## src/rtl/alu_exec_if.sv

```systemverilog
// Operand/result bundle between the ALU control stage and the execute stage.
// The issuing side drives the request, the execute stage drives results and status.
interface alu_exec_if #(
   parameter int WIDTH = 32
);
   logic             start;
   logic [3:0]       ALUC;
   logic [WIDTH-1:0] A;
   logic [WIDTH-1:0] B;
   logic [WIDTH-1:0] result;
   logic             zero;
   logic [WIDTH-1:0] hi;
   logic [WIDTH-1:0] lo;
   logic             busy;
   logic             done;

   modport master (
      output start, ALUC, A, B,
      input  result, zero, hi, lo, busy, done
   );

   modport slave (
      input  start, ALUC, A, B,
      output result, zero, hi, lo, busy, done
   );
endinterface

```

## src/rtl/alu_exec.sv

```systemverilog
// MIPS execute stage: single-cycle logic/arithmetic ops with a registered result,
// plus a signed multiply built from an iterative shift-add on operand magnitudes.
module alu_exec #(
   parameter int WIDTH = 32,
   parameter int ITER  = WIDTH
) (
   input  logic      clk,
   input  logic      rst,
   alu_exec_if.slave bus
);

   typedef enum logic {IDLE, MUL} state_t;

   localparam int CW = $clog2(ITER + 1);

   localparam logic [3:0] OpAnd  = 4'b0000;
   localparam logic [3:0] OpOr   = 4'b0011;
   localparam logic [3:0] OpAdd  = 4'b0100;
   localparam logic [3:0] OpSub  = 4'b0101;
   localparam logic [3:0] OpSlt  = 4'b0111;
   localparam logic [3:0] OpMult = 4'b1010;

   state_t             state_q, state_d;
   logic [WIDTH-1:0]   result_q, result_d;
   logic               zero_q, zero_d;
   logic [WIDTH-1:0]   hi_q, hi_d;
   logic [WIDTH-1:0]   lo_q, lo_d;
   logic               done_q, done_d;
   logic               sign_q, sign_d;
   logic [CW-1:0]      count_q, count_d;
   logic [2*WIDTH-1:0] accum_q, accum_d;
   logic [2*WIDTH-1:0] mcand_q, mcand_d;
   logic [WIDTH-1:0]   mplier_q, mplier_d;

   logic [WIDTH-1:0]   aluResult;
   logic [WIDTH-1:0]   magA;
   logic [WIDTH-1:0]   magB;
   logic [2*WIDTH-1:0] partialSum;
   logic [2*WIDTH-1:0] product;

   // Single-cycle datapath; undefined codes yield zero.
   always_comb begin
      aluResult = '0;
      case (bus.ALUC)
         OpAnd:   aluResult = bus.A & bus.B;
         OpOr:    aluResult = bus.A | bus.B;
         OpAdd:   aluResult = bus.A + bus.B;
         OpSub:   aluResult = bus.A - bus.B;
         OpSlt:   aluResult = {{(WIDTH-1){1'b0}}, ($signed(bus.A) < $signed(bus.B))};
         default: aluResult = '0;
      endcase
   end

   // The most negative value negates to itself, which is its correct unsigned magnitude.
   assign magA       = bus.A[WIDTH-1] ? -bus.A : bus.A;
   assign magB       = bus.B[WIDTH-1] ? -bus.B : bus.B;
   assign partialSum = accum_q + (mplier_q[0] ? mcand_q : '0);
   assign product    = sign_q ? -partialSum : partialSum;

   always_ff @(posedge clk) begin
      if (rst) begin
         state_q  <= IDLE;
         result_q <= '0;
         zero_q   <= 1'b1;
         hi_q     <= '0;
         lo_q     <= '0;
         done_q   <= 1'b0;
         sign_q   <= 1'b0;
         count_q  <= '0;
         accum_q  <= '0;
         mcand_q  <= '0;
         mplier_q <= '0;
      end else begin
         state_q  <= state_d;
         result_q <= result_d;
         zero_q   <= zero_d;
         hi_q     <= hi_d;
         lo_q     <= lo_d;
         done_q   <= done_d;
         sign_q   <= sign_d;
         count_q  <= count_d;
         accum_q  <= accum_d;
         mcand_q  <= mcand_d;
         mplier_q <= mplier_d;
      end
   end

   // Requests are only accepted in IDLE, so a start during MUL is simply dropped.
   always_comb begin
      state_d  = state_q;
      result_d = result_q;
      zero_d   = zero_q;
      hi_d     = hi_q;
      lo_d     = lo_q;
      done_d   = 1'b0;
      sign_d   = sign_q;
      count_d  = count_q;
      accum_d  = accum_q;
      mcand_d  = mcand_q;
      mplier_d = mplier_q;
      case (state_q)
         IDLE: begin
            if (bus.start) begin
               if (bus.ALUC == OpMult) begin
                  mcand_d  = {{WIDTH{1'b0}}, magA};
                  mplier_d = magB;
                  sign_d   = bus.A[WIDTH-1] ^ bus.B[WIDTH-1];
                  accum_d  = '0;
                  count_d  = CW'(ITER);
                  state_d  = MUL;
               end else begin
                  result_d = aluResult;
                  zero_d   = (aluResult == '0);
                  done_d   = 1'b1;
               end
            end
         end
         MUL: begin
            accum_d  = partialSum;
            mcand_d  = mcand_q << 1;
            mplier_d = mplier_q >> 1;
            count_d  = count_q - CW'(1);
            if (count_q == CW'(1)) begin
               {hi_d, lo_d} = product;
               done_d       = 1'b1;
               state_d      = IDLE;
            end
         end
         default: state_d = IDLE;
      endcase
   end

   assign bus.result = result_q;
   assign bus.zero   = zero_q;
   assign bus.hi     = hi_q;
   assign bus.lo     = lo_q;
   assign bus.busy   = (state_q == MUL);
   assign bus.done   = done_q;

endmodule

```

## src/flat_wrapper.sv

```systemverilog
// flat-port wrapper written by rule: the top's interface ports become plain ports
module alu_exec_flat 
#(
   parameter int WIDTH = 32,
   parameter int ITER  = WIDTH
)
  (clk, rst, bus_start, bus_ALUC, bus_A, bus_B, bus_result, bus_zero, bus_hi, bus_lo, bus_busy, bus_done);
  alu_exec_if #(.WIDTH(WIDTH)) bus_i ();
  input  logic clk;
  input  logic rst;
  input wire logic [$bits(bus_i.start)-1:0] bus_start;
  input wire logic [$bits(bus_i.ALUC)-1:0] bus_ALUC;
  input wire logic [$bits(bus_i.A)-1:0] bus_A;
  input wire logic [$bits(bus_i.B)-1:0] bus_B;
  output wire logic [$bits(bus_i.result)-1:0] bus_result;
  output wire logic [$bits(bus_i.zero)-1:0] bus_zero;
  output wire logic [$bits(bus_i.hi)-1:0] bus_hi;
  output wire logic [$bits(bus_i.lo)-1:0] bus_lo;
  output wire logic [$bits(bus_i.busy)-1:0] bus_busy;
  output wire logic [$bits(bus_i.done)-1:0] bus_done;
  assign bus_i.start = bus_start;
  assign bus_i.ALUC = bus_ALUC;
  assign bus_i.A = bus_A;
  assign bus_i.B = bus_B;
  assign bus_result = bus_i.result;
  assign bus_zero = bus_i.zero;
  assign bus_hi = bus_i.hi;
  assign bus_lo = bus_i.lo;
  assign bus_busy = bus_i.busy;
  assign bus_done = bus_i.done;
  alu_exec #(.WIDTH(WIDTH), .ITER(ITER)) u_core (.clk(clk), .rst(rst), .bus(bus_i));
endmodule
```

## config.mk

```make
export PLATFORM = asap7
export DESIGN_NAME = alu_exec_flat
export DESIGN_NICKNAME = d
export VERILOG_FILES = /design/src/rtl/alu_exec_if.sv /design/src/rtl/alu_exec.sv /design/src/flat_wrapper.sv
export SDC_FILE = /design/constraint.sdc
export NUM_CORES = 1
export LEC_CHECK = 0
export ABC_AREA = 1
export BUFFER_PORTS_ARGS = -buffer_cell BUFx2_ASAP7_75t_R
export CAP_MARGIN = 40
export CORE_UTILIZATION = 45
export CORNER = BC
export CTS_BUF_LIST = BUFx4_ASAP7_75t_R BUFx8_ASAP7_75t_R
export DETAILED_ROUTE_END_ITERATION = 7
export GPL_TIMING_DRIVEN = 0
export PLACE_DENSITY = 0.64
export SLEW_MARGIN = 10
export SYNTH_ARGS = -nofsm -noshare
export SYNTH_HDL_FRONTEND = slang
export SYNTH_SLANG_ARGS = --single-unit
```

## constraint.sdc

```tcl
# times in ps, capacitances in fF
create_clock -name clk -period 545 [get_ports clk]
set_input_delay 0 -clock clk [delete_from_list [all_inputs] [get_ports clk]]
set_output_delay 0 -clock clk [all_outputs]
set_load 5 [all_outputs]
```

## asap7_excerpts/config.mk

```make
# Some lines of asap7/config.mk
# The design's config.mk overrides what is set with ?=.
export DONT_USE_CELLS          = *x1p*_ASAP7* *xp*_ASAP7*
export DONT_USE_CELLS          += SDF* ICG*
export PLACE_DENSITY ?= 0.60
export MIN_ROUTING_LAYER       ?= M2
export MIN_CLK_ROUTING_LAYER   ?= M4
export MAX_ROUTING_LAYER       ?= M7
```

## asap7_excerpts/tech.lef

```lef
# Some lines of asap7/lef/asap7_tech_1x_201209.lef
LAYER M1
  TYPE ROUTING ;
  DIRECTION VERTICAL ;
  PITCH 0.036 ;
  WIDTH 0.018 ;
END M1
LAYER M2
  TYPE ROUTING ;
  DIRECTION HORIZONTAL ;
  WIDTH 0.018 ;
  PITCH 0.045 0.036 ;
END M2
LAYER M3
  TYPE ROUTING ;
  DIRECTION VERTICAL ;
  PITCH 0.036 ;
  WIDTH 0.018 ;
END M3
LAYER M4
  TYPE ROUTING ;
  DIRECTION HORIZONTAL ;
  PITCH 0.048 ;
  WIDTH 0.024 ;
END M4
LAYER M5
  TYPE ROUTING ;
  DIRECTION VERTICAL ;
  PITCH 0.048 ;
  WIDTH 0.024 ;
END M5
LAYER M6
  TYPE ROUTING ;
  DIRECTION HORIZONTAL ;
  PITCH 0.064 ;
  WIDTH 0.032 ;
END M6
LAYER M7
  TYPE ROUTING ;
  DIRECTION VERTICAL ;
  PITCH 0.064 ;
  WIDTH 0.032 ;
  TYPE ROUTING ;
  DIRECTION VERTICAL ;
END M7
# Some lines of asap7/lef/asap7sc7p5t_28_R_1x_220121a.lef
SITE asap7sc7p5t
  CLASS CORE ;
  SIZE 0.054 BY 0.270 ;
END asap7sc7p5t
```

## asap7_excerpts/setRC.tcl

```tcl
# Some lines of asap7/setRC.tcl
# kohm/um and fF/um, for estimates until the routed wires are extracted.
set_layer_rc -layer M2 -resistance 4.62311E-02 -capacitance 1.84542E-01
set_layer_rc -layer M3 -resistance 3.63251E-02 -capacitance 1.53955E-01
set_layer_rc -layer M4 -resistance 2.03083E-02 -capacitance 1.89434E-01
set_layer_rc -layer M5 -resistance 1.93005E-02 -capacitance 1.71593E-01
set_layer_rc -layer M6 -resistance 1.18619E-02 -capacitance 1.76146E-01
set_layer_rc -layer M7 -resistance 1.25311E-02 -capacitance 1.47030E-01
set_wire_rc -signal -resistance 3.23151E-02 -capacitance 1.73323E-01
set_wire_rc -clock -resistance 5.13971E-02 -capacitance 1.44549E-01
```

## asap7_excerpts/cells.lib

```liberty
/* Excerpt of the cell library that the flow read, with its values unchanged. It holds, for a
   selection of cell families, the type with the most instances after synthesis of run 1. Some cells
   of the worst setup path after layout of run 1 are included. Delay tables are given for some arcs
   of that path, cut to the rows and columns near its slews and loads. Of an arc's conditions, only
   those that set its delay on the path are kept. Units and nominal conditions, the same in each
   file, are given once. Everything else is left out. */
/* asap7/lib/NLDM/asap7sc7p5t_INVBUF_RVT_FF_nldm_220122.lib.gz */
library (asap7sc7p5t_INVBUF_RVT_FF_nldm_211120) {
  delay_model : table_lookup;
  capacitive_load_unit (1,ff);
  leakage_power_unit : "1pW";
  time_unit : "1ps";
  voltage_unit : "1V";
  nom_temperature : 0;
  nom_voltage : 0.77;
  operating_conditions (PVT_0P77V_0C) {
    process : 1;
    temperature : 0;
    voltage : 0.77;
  }
  cell (INVx1_ASAP7_75t_R) {
    area : 0.04374;
    leakage_power () {
      value : 32.6162;
    }
    pin (Y) {
      direction : output;
      function : "!A";
    }
    pin (A) {
      direction : input;
      capacitance : 0.683716;
    }
  }
}
/* asap7/lib/NLDM/asap7sc7p5t_SIMPLE_RVT_FF_nldm_211120.lib.gz */
library (asap7sc7p5t_SIMPLE_RVT_FF_nldm_250407) {
  lu_table_template (delay_template_7x7) {
    variable_1 : input_net_transition;
    variable_2 : total_output_net_capacitance;
  }
  cell (AND2x4_ASAP7_75t_R) {
    area : 0.1458;
    pin (Y) {
      direction : output;
      function : "(A * B)";
      timing () {
        related_pin : "A";
        timing_sense : positive_unate;
        timing_type : combinational;
        cell_fall (delay_template_7x7) {
          index_1 ("20, 40, 80");
          index_2 ("2.88, 5.76");
          values ( \
            "19.2737, 21.5035", \
            "24.3851, 26.717", \
            "31.6507, 34.1595" \
          );
        }
      }
    }
    pin (A) {
      direction : input;
      capacitance : 1.12829;
    }
    pin (B) {
      direction : input;
      capacitance : 1.0873;
    }
  }
  cell (FAx1_ASAP7_75t_R) {
    area : 0.20412;
    pin (CON) {
      direction : output;
      function : "(!A * !B) + (!A * !CI) + (!B * !CI)";
    }
    pin (SN) {
      direction : output;
      function : "(A * B * !CI) + (A * !B * CI) + (!A * B * CI) + (!A * !B * !CI)";
      timing () {
        related_pin : "B";
        timing_sense : positive_unate;
        timing_type : combinational;
        when : "(!A * CI)";
        cell_fall (delay_template_7x7) {
          index_1 ("10, 20, 40");
          index_2 ("2.88, 5.76, 11.52");
          values ( \
            "54.5155, 89.7752, 159.843", \
            "57.5141, 92.8292, 163.034", \
            "63.7409, 99.1487, 169.394" \
          );
        }
      }
    }
    pin (A) {
      direction : input;
      capacitance : 2.04328;
    }
    pin (B) {
      direction : input;
      capacitance : 2.24198;
    }
    pin (CI) {
      direction : input;
      capacitance : 1.65129;
    }
  }
  cell (NAND2x1_ASAP7_75t_R) {
    area : 0.08748;
    cell_leakage_power : 73.0228;
    leakage_power () {
      value : 73.0228;
    }
    pin (Y) {
      direction : output;
      function : "(!A) + (!B)";
    }
    pin (A) {
      direction : input;
      capacitance : 1.07898;
    }
    pin (B) {
      direction : input;
      capacitance : 1.08055;
    }
  }
  cell (NOR2x1_ASAP7_75t_R) {
    area : 0.08748;
    cell_leakage_power : 45.8729;
    leakage_power () {
      value : 45.8729;
    }
    pin (Y) {
      direction : output;
      function : "(!A * !B)";
      timing () {
        related_pin : "B";
        timing_sense : negative_unate;
        timing_type : combinational;
        cell_fall (delay_template_7x7) {
          index_1 ("10, 20, 40");
          index_2 ("0.72, 1.44, 2.88, 5.76");
          values ( \
            "7.09374, 9.07232, 12.5792, 19.3799", \
            "8.81029, 11.4265, 15.6103, 22.5113", \
            "11.1162, 14.5169, 20.0074, 28.5541" \
          );
        }
      }
    }
    pin (A) {
      direction : input;
      capacitance : 1.08944;
    }
    pin (B) {
      direction : input;
      capacitance : 1.10419;
    }
  }
  cell (XOR2x2_ASAP7_75t_R) {
    area : 0.16038;
    pin (Y) {
      direction : output;
      function : "(A * !B) + (!A * B)";
      timing () {
        related_pin : "A";
        timing_sense : positive_unate;
        timing_type : combinational;
        when : "!B";
        cell_fall (delay_template_7x7) {
          index_1 ("20, 40");
          index_2 ("1.44, 2.88, 5.76");
          values ( \
            "23.4707, 26.0325, 30.2648", \
            "28.8609, 31.5017, 35.8033" \
          );
        }
      }
    }
    pin (A) {
      direction : input;
      capacitance : 0.995826;
    }
    pin (B) {
      direction : input;
      capacitance : 1.08174;
    }
  }
}
/* asap7/lib/NLDM/asap7sc7p5t_SEQ_RVT_FF_nldm_220123.lib */
library (asap7sc7p5t_SEQ_RVT_FF_nldm_220123) {
  lu_table_template (delay_template_7x7) {
    variable_1 : input_net_transition;
    variable_2 : total_output_net_capacitance;
  }
  cell (DFFHQNx1_ASAP7_75t_R) {
    area : 0.2916;
    pin (QN) {
      direction : output;
      function : "IQN";
      timing () {
        related_pin : "CLK";
        timing_sense : non_unate;
        timing_type : rising_edge;
        cell_rise (delay_template_7x7) {
          index_1 ("5, 10, 20");
          index_2 ("1.44, 2.88");
          values ( \
            "37.0862, 42.5329", \
            "38.6193, 44.0722", \
            "41.225, 46.6707" \
          );
        }
      }
    }
    pin (CLK) {
      direction : input;
      capacitance : 0.52201;
    }
    pin (D) {
      direction : input;
      capacitance : 0.62135;
    }
    ff (IQN,IQNN) {
      clocked_on : "CLK";
      next_state : "!D";
    }
  }
}
```

* Cells and area after synthesis of run 1, for the excerpt's cell types
Instances and area:
- INVx1 | number 581, total area 25.413 µm²
- NOR2x1 | number 451, total area 39.453 µm²
- NAND2x1 | number 420, total area 36.742 µm²
- DFFHQNx1 | number 266, total area 77.566 µm²
- XOR2x2 | number 235, total area 37.689 µm²
- FAx1 | number 5, total area 1.021 µm²
- AND2x4 | number 1, total area 0.146 µm²
- types not in the excerpt (37) | number 1928, total area 206.715 µm²
- all cells | number 3887, total area 424.745 µm²

* Worst setup path after layout of run 1, arc by arc
Extracted parasitics: loads include the wires, and delays are computed at the effective capacitance, not at the whole load.
Start of the path: kind register to register, launch clock arrival 65.3 ps
Arcs:
- DFFHQNx1 | pins CLK to QN, edge in and out rise to rise, wire delay to the input 0.0 ps, input slew 11.2 ps, fanout 1, output load 2.69 fF, arc delay 43.6 ps, arrival at the output 108.8 ps
- BUFx12f | pins A to Y, edge in and out rise to rise, wire delay to the input 0.2 ps, input slew 25.1 ps, fanout 10, output load 18.67 fF, arc delay 19.9 ps, arrival at the output 128.9 ps
- BUFx12f | pins A to Y, edge in and out rise to rise, wire delay to the input 1.1 ps, input slew 16.2 ps, fanout 10, output load 22.42 fF, arc delay 18.3 ps, arrival at the output 148.4 ps
- NOR2x1 | pins B to Y, edge in and out rise to fall, wire delay to the input 2.1 ps, input slew 19.2 ps, fanout 2, output load 2.40 fF, arc delay 13.9 ps, arrival at the output 164.3 ps
- NAND2x1 | pins B to Y, edge in and out fall to rise, wire delay to the input 0.3 ps, input slew 21.9 ps, fanout 2, output load 1.95 fF, arc delay 14.8 ps, arrival at the output 179.4 ps
- INVx1 | pins A to Y, edge in and out rise to fall, wire delay to the input 0.1 ps, input slew 18.4 ps, fanout 1, output load 2.30 fF, arc delay 12.2 ps, arrival at the output 191.7 ps
- FAx1 | pins B to SN, edge in and out fall to fall, wire delay to the input 0.1 ps, input slew 15.9 ps, fanout 2, output load 3.56 fF, arc delay 63.1 ps, arrival at the output 255.0 ps
- INVx1 | pins A to Y, edge in and out fall to rise, wire delay to the input 0.7 ps, input slew 74.1 ps, fanout 2, output load 3.34 fF, arc delay 29.5 ps, arrival at the output 285.2 ps
- NOR2x1 | pins A to Y, edge in and out rise to fall, wire delay to the input 0.1 ps, input slew 37.5 ps, fanout 2, output load 2.43 fF, arc delay 19.5 ps, arrival at the output 304.9 ps
- INVx1 | pins A to Y, edge in and out fall to rise, wire delay to the input 0.4 ps, input slew 22.9 ps, fanout 1, output load 0.60 fF, arc delay 8.6 ps, arrival at the output 313.9 ps
- OR2x2 | pins A to Y, edge in and out rise to rise, wire delay to the input 0.0 ps, input slew 9.8 ps, fanout 2, output load 2.37 fF, arc delay 17.2 ps, arrival at the output 331.1 ps
- NOR2x1 | pins B to Y, edge in and out rise to fall, wire delay to the input 0.2 ps, input slew 10.7 ps, fanout 2, output load 2.32 fF, arc delay 11.3 ps, arrival at the output 342.7 ps
- NAND2x1 | pins B to Y, edge in and out fall to rise, wire delay to the input 0.2 ps, input slew 18.0 ps, fanout 2, output load 3.54 fF, arc delay 18.2 ps, arrival at the output 361.0 ps
- NOR2x2 | pins B to Y, edge in and out rise to fall, wire delay to the input 0.4 ps, input slew 26.6 ps, fanout 5, output load 4.40 fF, arc delay 14.8 ps, arrival at the output 376.3 ps
- INVx1 | pins A to Y, edge in and out fall to rise, wire delay to the input 0.3 ps, input slew 19.8 ps, fanout 2, output load 1.87 fF, arc delay 12.8 ps, arrival at the output 389.4 ps
- NOR2x1 | pins B to Y, edge in and out rise to fall, wire delay to the input 0.1 ps, input slew 16.3 ps, fanout 1, output load 1.18 fF, arc delay 9.6 ps, arrival at the output 399.1 ps
- NAND2x1 | pins B to Y, edge in and out fall to rise, wire delay to the input 0.1 ps, input slew 12.1 ps, fanout 1, output load 1.41 fF, arc delay 10.4 ps, arrival at the output 409.6 ps
- NOR2x1 | pins A to Y, edge in and out rise to fall, wire delay to the input 0.2 ps, input slew 15.5 ps, fanout 5, output load 4.73 fF, arc delay 19.5 ps, arrival at the output 429.3 ps
- NAND2x1 | pins B to Y, edge in and out fall to rise, wire delay to the input 0.7 ps, input slew 29.4 ps, fanout 2, output load 2.63 fF, arc delay 18.8 ps, arrival at the output 448.9 ps
- NOR2x1 | pins B to Y, edge in and out rise to fall, wire delay to the input 0.3 ps, input slew 23.3 ps, fanout 4, output load 4.36 fF, arc delay 19.7 ps, arrival at the output 468.8 ps
- AND2x4 | pins A to Y, edge in and out fall to fall, wire delay to the input 0.8 ps, input slew 28.3 ps, fanout 2, output load 2.80 fF, arc delay 21.2 ps, arrival at the output 490.8 ps
- NAND2x1 | pins B to Y, edge in and out fall to rise, wire delay to the input 0.3 ps, input slew 7.7 ps, fanout 2, output load 2.45 fF, arc delay 11.9 ps, arrival at the output 503.0 ps
- OAI21x1 | pins A2 to Y, edge in and out rise to fall, wire delay to the input 0.2 ps, input slew 20.0 ps, fanout 4, output load 5.48 fF, arc delay 18.2 ps, arrival at the output 521.4 ps
- XOR2x2 | pins A to Y, edge in and out fall to fall, wire delay to the input 1.5 ps, input slew 33.5 ps, fanout 1, output load 1.41 fF, arc delay 27.0 ps, arrival at the output 549.9 ps
- AOI21x1 | pins A2 to Y, edge in and out fall to rise, wire delay to the input 0.2 ps, input slew 9.1 ps, fanout 1, output load 0.67 fF, arc delay 8.4 ps, arrival at the output 558.5 ps
At the end point: data arrival time 558.6 ps, required time 601.1 ps, path slack 42.5 ps

==> results of run 1 <==
==> metal layers <==
| layer | GRT usage [%] | wire length (um) | up-vias |
|---|---|---|---|
| M1 | - | - | 13400 |
| M2 | 31.0 | 4550 | 18700 |
| M3 | 28.5 | 6070 | 1911 |
| M4 | 2.91 | 1290 | 193 |
| M5 | 1.98 | 249 | 2 |
| M6 | 0 | 3 | 0 |
| M7 | 0 | 0 | - |
==> worst max-delay path by stage <==
stage,from,to,depth (start not counted)
2_1_floorplan,u_core.mplier_q[0]$_SDFFE_PP0P_,u_core.bus.hi[14]$_SDFFE_PP0P_,24
6_report,u_core.mplier_q[0]$_SDFFE_PP0P_,u_core.bus.hi[14]$_SDFFE_PP0P_,24
5_1_grt,u_core.mplier_q[0]$_SDFFE_PP0P_,u_core.bus.hi[14]$_SDFFE_PP0P_,24
3_5_place_dp,u_core.mplier_q[0]$_SDFFE_PP0P_,u_core.bus.hi[14]$_SDFFE_PP0P_,24
4_1_cts,u_core.mplier_q[0]$_SDFFE_PP0P_,u_core.bus.hi[14]$_SDFFE_PP0P_,24
3_3_place_gp,u_core.mplier_q[0]$_SDFFE_PP0P_,u_core.bus.hi[14]$_SDFFE_PP0P_,24
==> metrics by stage <==
step | instance area (sq um) | setup WS (ps) | hold slack (ps) | util (%) | instances
after floorplan | 425 | 113 | 9.90 | - | 3887
after global placement | 444 | 49.6 | 28.8 | 47.4 | 4320
after detailed placement | 444 | 49.8 | 28.9 | 47.4 | 4320
after CTS | 468 | 52.3 | 0.549 | 50.1 | 4591
after global routing | 468 | 27.6 | 4.19 | 50.1 | 4591
final | 468 | 42.5 | 6.16 | 50.1 | 4591
==> sequential cells by signal, indices dropped and copies added, names as in the netlist, 6 cells and up <==
register and count:
u_core.accum_q 64, u_core.mcand_q 64, u_core.bus.hi 32, u_core.bus.lo 32
u_core.bus.result 32, u_core.mplier_q 32, u_core.count_q 6
==> cell families (layout without fill, tap and decap cells) <==
family,Yosys count,after routing,share of synthesized area [%]
AOI/OAI and AO/OA,1262,1262,32.7
and+or+nand+nor,1341,1341,29.5
xor gates and xnor gates,269,269,10.2
DFF,266,266,18.3
buffers and inverters,740,1161,8.96
adders and majority gates,9,9,0.364
==> placed cells by master (no fill, tap or decap), types with 45 or more instances in the layout <==
cell	instances
OAI21x1	257
AOI21x1	352
AND3x1	84
NAND2x1	420
BUFx2	494
NOR2x1	451
AO22x1	101
AO21x1	301
OA21x2	178
AND2x2	243
NAND3x1	45
INVx1	581
DFFHQNx1	266
XOR2x2	235
==> synth_stat cells (17+ instances only) <==
cell type,instances
INVx1,581
NOR2x1,451
NAND2x1,420
AOI21x1,352
AO21x1,301
DFFHQNx1,266
OAI21x1,257
AND2x2,243
XOR2x2,235
OA21x2,178
BUFx2,136
AO22x1,101
AND3x1,84
NAND3x1,45
XNOR2x2,29
NOR2x2,27
AO32x1,20
OR2x2,18
NAND2x2,17
==> timing repair <==
action,4_1_cts,5_1_grt
hold buffers,208,0
endpoints found under the setup margin,0,0
endpoints found under the hold margin,115,0
==> cell type report <==
type	count	area (sq um)
fill	5434	467
multi-input combinational	2881	309
sequential	266	77.6
inverter	593	26.1
timing repair buffer	358	26.1
buffer	147	11.9
clock buffer	51	8.41
tap	283	8.25
clock inverter	12	0.904
==> power breakdown <==
group	switching (mW)	total [mW]	internal [mW]
logic	0.277	0.469	0.192
clock network	0.302	0.705	0.403
registers	0.00615	0.759	0.752
total	0.586	1.93	1.35
==> tightest hold or removal path, stage by stage <==
cell     delay, ps
BUFx2           10
BUFx2           17
BUFx2           16
INVx1           13
AOI21x1          9
OA21x2          16
==> impl_metrics.ini, run 1 <==
[run_status]
run_status = completed

[worst_setup_path]
crit_chain = BUFx12f, BUFx12f, NOR2x1, NAND2x1, INVx1, FAx1, INVx1, NOR2x1, INVx1, OR2x2, NOR2x1, NAND2x1, NOR2x2, INVx1, NOR2x1, NAND2x1, NOR2x1, NAND2x1, NOR2x1, AND2x4, NAND2x1, OAI21x1, XOR2x2, AOI21x1
crit_buf_inv = 6
critical_path_class = reg2reg
crit_top_cell = NOR2x1
worst-path-max-fanout = 10
start_kind = flop
worstPathRequired_ps = 601
worstRegToRegCells = 24
rr_startpoint = u_core.mplier_q[0]$_SDFFE_PP0P_
critPathCaptureType = flop
r2r_setup_slack_ps = 43
slowest_stage = FAx1
arrival_ps = 559
max_stage_delay_ps = 63
critical_path.top_delay_family = simple AND/OR/NAND/NOR gates
r2r_end = u_core.bus.hi[14]$_SDFFE_PP0P_

[detailed_routing]
via_per_inst = 7.44
vias = 34200
wl_per_cell_um = 2.65
ant_nets = 0
drt_pass1_iterations = 4
drc = 0
drtIter0Drc = 456
drt-total-wl_um = 12200

[yosys]
netlist_area_sq_um = 425
synth_cells = 3887
async_reset_ff_share_pct = 0
syn_area_per_cell_sq_um = 0.109
synth_warnings = 1
netlist_top_cells_area = DFFHQNx1, AOI21x1, NOR2x1, XOR2x2, NAND2x1
syn_nets = 3963
synth_flop_cell = DFFHQNx1
yosysUniqueCellTypes = 44
synth_seq_cells = 266
yosysSeqAreaShare_pct = 18.3
yosys.area.top_type_share_pct = 18.3
synth_largest_area_cell = DFFHQNx1

[final_layout]
drive_above_1_share_pct = 31.5
nets = 4359
area_growth_syn_to_layout_pct = 10.3
antennaDiodeCount = 0

[clocking]
cts_num_sinks = 266
path_clk_slew_ps = 11
cts_max_level = 2
cts_tree = built
worstSkewPairLatency_ps = 68
cts_setup_buffers = 0
cts_buffer_depth = 3
cts_buffers = 36
ctsRootBufferMaster = BUFx8
post_cts_resized = 0

[timing]
skew_ps = 5.02
finalSetupViolations = 0
period_share_pct = 92.2
fmax_mhz = 1990
post-route-min-period_ps = 502
hold_viol_final = 0
slew_headroom_pct = 72.3
tns_ps = 0
rsz0062_at_grt = no
finalMaxSlewViolations = 0
worst_slew_pin_slew_ps = 88.6

[global_route]
grt_max_degree = 12
grt_usage_pct = 13.4
grt.overflow.total = 0
grt_pass1_vias = 30400
grt_first_pass_wirelength_um = 17600

[power_and_ir_drop]
design_power_total_mw = 1.93
vdd_drop_max_mv = 1.64
power.leakage_nw = 322
power_density_nw_per_um2 = 4130

[run]
cap_violations = 0

[place]
hpwl_um = 10100
io_buffers = 150
gp_congestion = 0.626

[floorplan]
coreArea_sq_um = 936
die_h_um = 32.7
pin_count = 170
start_util_pct = 45.4
rows = 113
dieArea_sq_um = 1070
die_w_um = 32.7

[hold_path]
hold-path-cell-count = 6
holdPathEnd = u_core.mplier_q[4]$_SDFFE_PP0P_
hold_class = in2reg
hold_start = bus_B[4]
Power figures use the tool's default switching activity.
==> run 2, diff against run 1 <==
--- a/config.mk
+++ b/config.mk
@@ -6,14 +6,14 @@
 export NUM_CORES = 1
 export LEC_CHECK = 0
 export ABC_AREA = 1
-export BUFFER_PORTS_ARGS = -buffer_cell BUFx2_ASAP7_75t_R
 export CAP_MARGIN = 40
 export CORE_UTILIZATION = 45
 export CORNER = BC
 export CTS_BUF_LIST = BUFx4_ASAP7_75t_R BUFx8_ASAP7_75t_R
 export DETAILED_ROUTE_END_ITERATION = 7
+export DONT_BUFFER_PORTS = 1
 export GPL_TIMING_DRIVEN = 0
-export PLACE_DENSITY = 0.64
+export PLACE_DENSITY = 0.62
 export SLEW_MARGIN = 10
 export SYNTH_ARGS = -nofsm -noshare
 export SYNTH_HDL_FRONTEND = slang
==> run 2 against run 1 <==
Net effect: cell area decreased by 0.84%; global-route usage up 0.29 points; non-clock buffer count shrank 55; clock skew down 0.32 ps; setup slack worse by 4.1 ps; count of clock-buffer cells in the layout is 1 lower; first-iteration DRC count decreased by 3.9%; register-to-register slack lost 4 ps; flip-flop and latch count unchanged; die area unchanged; worst hold slack got worse by 0.82 ps.
==> impl_metrics.ini, run 2 (same netlist as run 1, synthesis figures left out) <==
[run_status]
run_status = completed

[worst_setup_path]
r2r_setup_slack_ps = 38
critical_path_class = reg2reg
critPathCaptureType = flop
arrival_ps = 563
worstPathRequired_ps = 602
worst-path-max-fanout = 10
start_kind = flop

[timing]
worst_slew_pin_slew_ps = 83.6
fmax_mhz = 1970
rsz0062_at_grt = no
finalSetupViolations = 0
skew_ps = 4.70
whs_ps = 5.34
tns_ps = 0
post-route-min-period_ps = 507
finalMaxSlewViolations = 0
fin_ws_ps = 38.4
slew_headroom_pct = 73.9
period_share_pct = 92.9
hold_viol_final = 0

[clocking]
cts_num_sinks = 266
cts_setup_buffers = 0
path_clk_slew_ps = 12
cts_buffer_depth = 3
ctsRootBufferMaster = BUFx8
post_cts_resized = 0
cts_buffers = 37
worstSkewPairLatency_ps = 69
cts_tree = built
cts_max_level = 2

[place]
dp_slack_ps = 48.6
io_buffers = 0
gp_congestion = 0.641
dpl-instance-area_sq_um = 433
hpwl_um = 10200
placedCellCount = 4170

[floorplan]
pin_count = 170
coreArea_sq_um = 936
start_util_pct = 45.4
die_w_um = 32.7
rows = 113
dieArea_sq_um = 1070
die_h_um = 32.7

[final_layout]
antennaDiodeCount = 0
area.sequential_sq_um = 77.6
layout_common_cells = INVx1, NOR2x1, BUFx2
nets = 4305
final_common_cell = INVx1
drive_above_1_share_pct = 30.6
top_regs = u_core.accum_q (64), u_core.mcand_q (64)
final_area_sq_um = 464
fillers = 5480
fin_util_pct = 49.6
multiInputGateArea_sq_um = 309
area_growth_syn_to_layout_pct = 9.35
instances_no_fill = 4538

[detailed_routing]
wl_m2_um = 4600
ant_nets = 0
drc = 0
drt_pass1_iterations = 4
drtIter0Drc = 438
via_per_inst = 7.59
wl_per_cell_um = 2.73
wl_m3_um = 6200
drt-total-wl_um = 12400
wl_m4_um = 1310
vias = 34400

[power_and_ir_drop]
vdd_drop_max_mv = 2.12
design_power_total_mw = 1.93
power.leakage_nw = 320
p_int_mw = 1.34
combPwrFrac_pct = 24.0
p_sw_mw = 0.591
pwr-share-seq_pct = 39.3
switching_share_pct = 30.6
pwr-share-clk_pct = 36.8
power_density_nw_per_um2 = 4160

[global_route]
grt.overflow.total = 0
grt_pass1_vias = 30400
grt_max_degree = 12
grt_first_pass_wirelength_um = 17900
grt_usage_pct = 13.7

[run]
cap_violations = 0

[hold_path]
hold_class = in2reg
[run 2: power by group through the flow]
stage / clock, mW / combinational (mW) / sequential [mW]
detailed placement: 0 / 0.408 / 0.781
CTS: 0.717 / 0.458 / 0.759
global placement: 0 / 0.407 / 0.781
global route: 0.746 / 0.477 / 0.759
finish: 0.710 / 0.463 / 0.759
floorplan: 0 / 0.357 / 0.780
[run 2: final timing paths]
check	startpoint	end	depth (start not counted)
worst min register to register	u_core.bus.result[15]$_SDFFE_PP0P_	u_core.bus.result[15]$_SDFFE_PP0P_	1
worst max-delay path	u_core.mplier_q[0]$_SDFFE_PP0P_	u_core.bus.hi[14]$_SDFFE_PP0P_	24
worst min-delay path	bus_B[7]	u_core.mplier_q[7]$_SDFFE_PP0P_	5
worst max register to register	u_core.mplier_q[0]$_SDFFE_PP0P_	u_core.bus.hi[14]$_SDFFE_PP0P_	24
[run 2: what timing repair did]
| action | CTS | global route |
|---|---|---|
| hold buffers | 303 | 0 |
| setup endpoints to repair | 0 | 0 |
| endpoints found under the hold margin | 125 | 0 |
[run 2: worst max-delay path, cell delays in order, from the launching register on]
cell      delay [ps]
DFFHQNx1          44
BUFx12f           20
BUFx12f           18
NOR2x1            14
NAND2x1           15
INVx1             12
FAx1              63
INVx1             31
NOR2x1            19
INVx1              8
OR2x2             17
NOR2x1            12
NAND2x1           18
NOR2x2            15
INVx1             13
NOR2x1            10
NAND2x1           10
NOR2x1            19
NAND2x1           19
NOR2x1            21
AND2x4            22
NAND2x1           12
OAI21x1           19
XOR2x2            27
AOI21x1            8
[run 2: per-layer routing]
layer | track usage, % | part of all wire (%) | up-vias
M1 | - | - | 13300
M2 | 31.7 | 37 | 19000
M3 | 29.0 | 50 | 1935
M4 | 2.93 | 11 | 210
M5 | 2.23 | 2.4 | 0
M6 | 0 | 0 | 0
M7 | 0 | 0 | -
[run 2: area by class of cell]
| type | count | share of cell area, % |
|---|---|---|
| timing repair buffer | 303 | 4.76 |
| buffer | 147 | 2.56 |
| clock inverter | 15 | 0.232 |
| sequential | 266 | 16.7 |
| clock buffer | 50 | 1.79 |
| inverter | 593 | 5.63 |
| multi-input combinational | 2881 | 66.6 |
| tap | 283 | 1.78 |
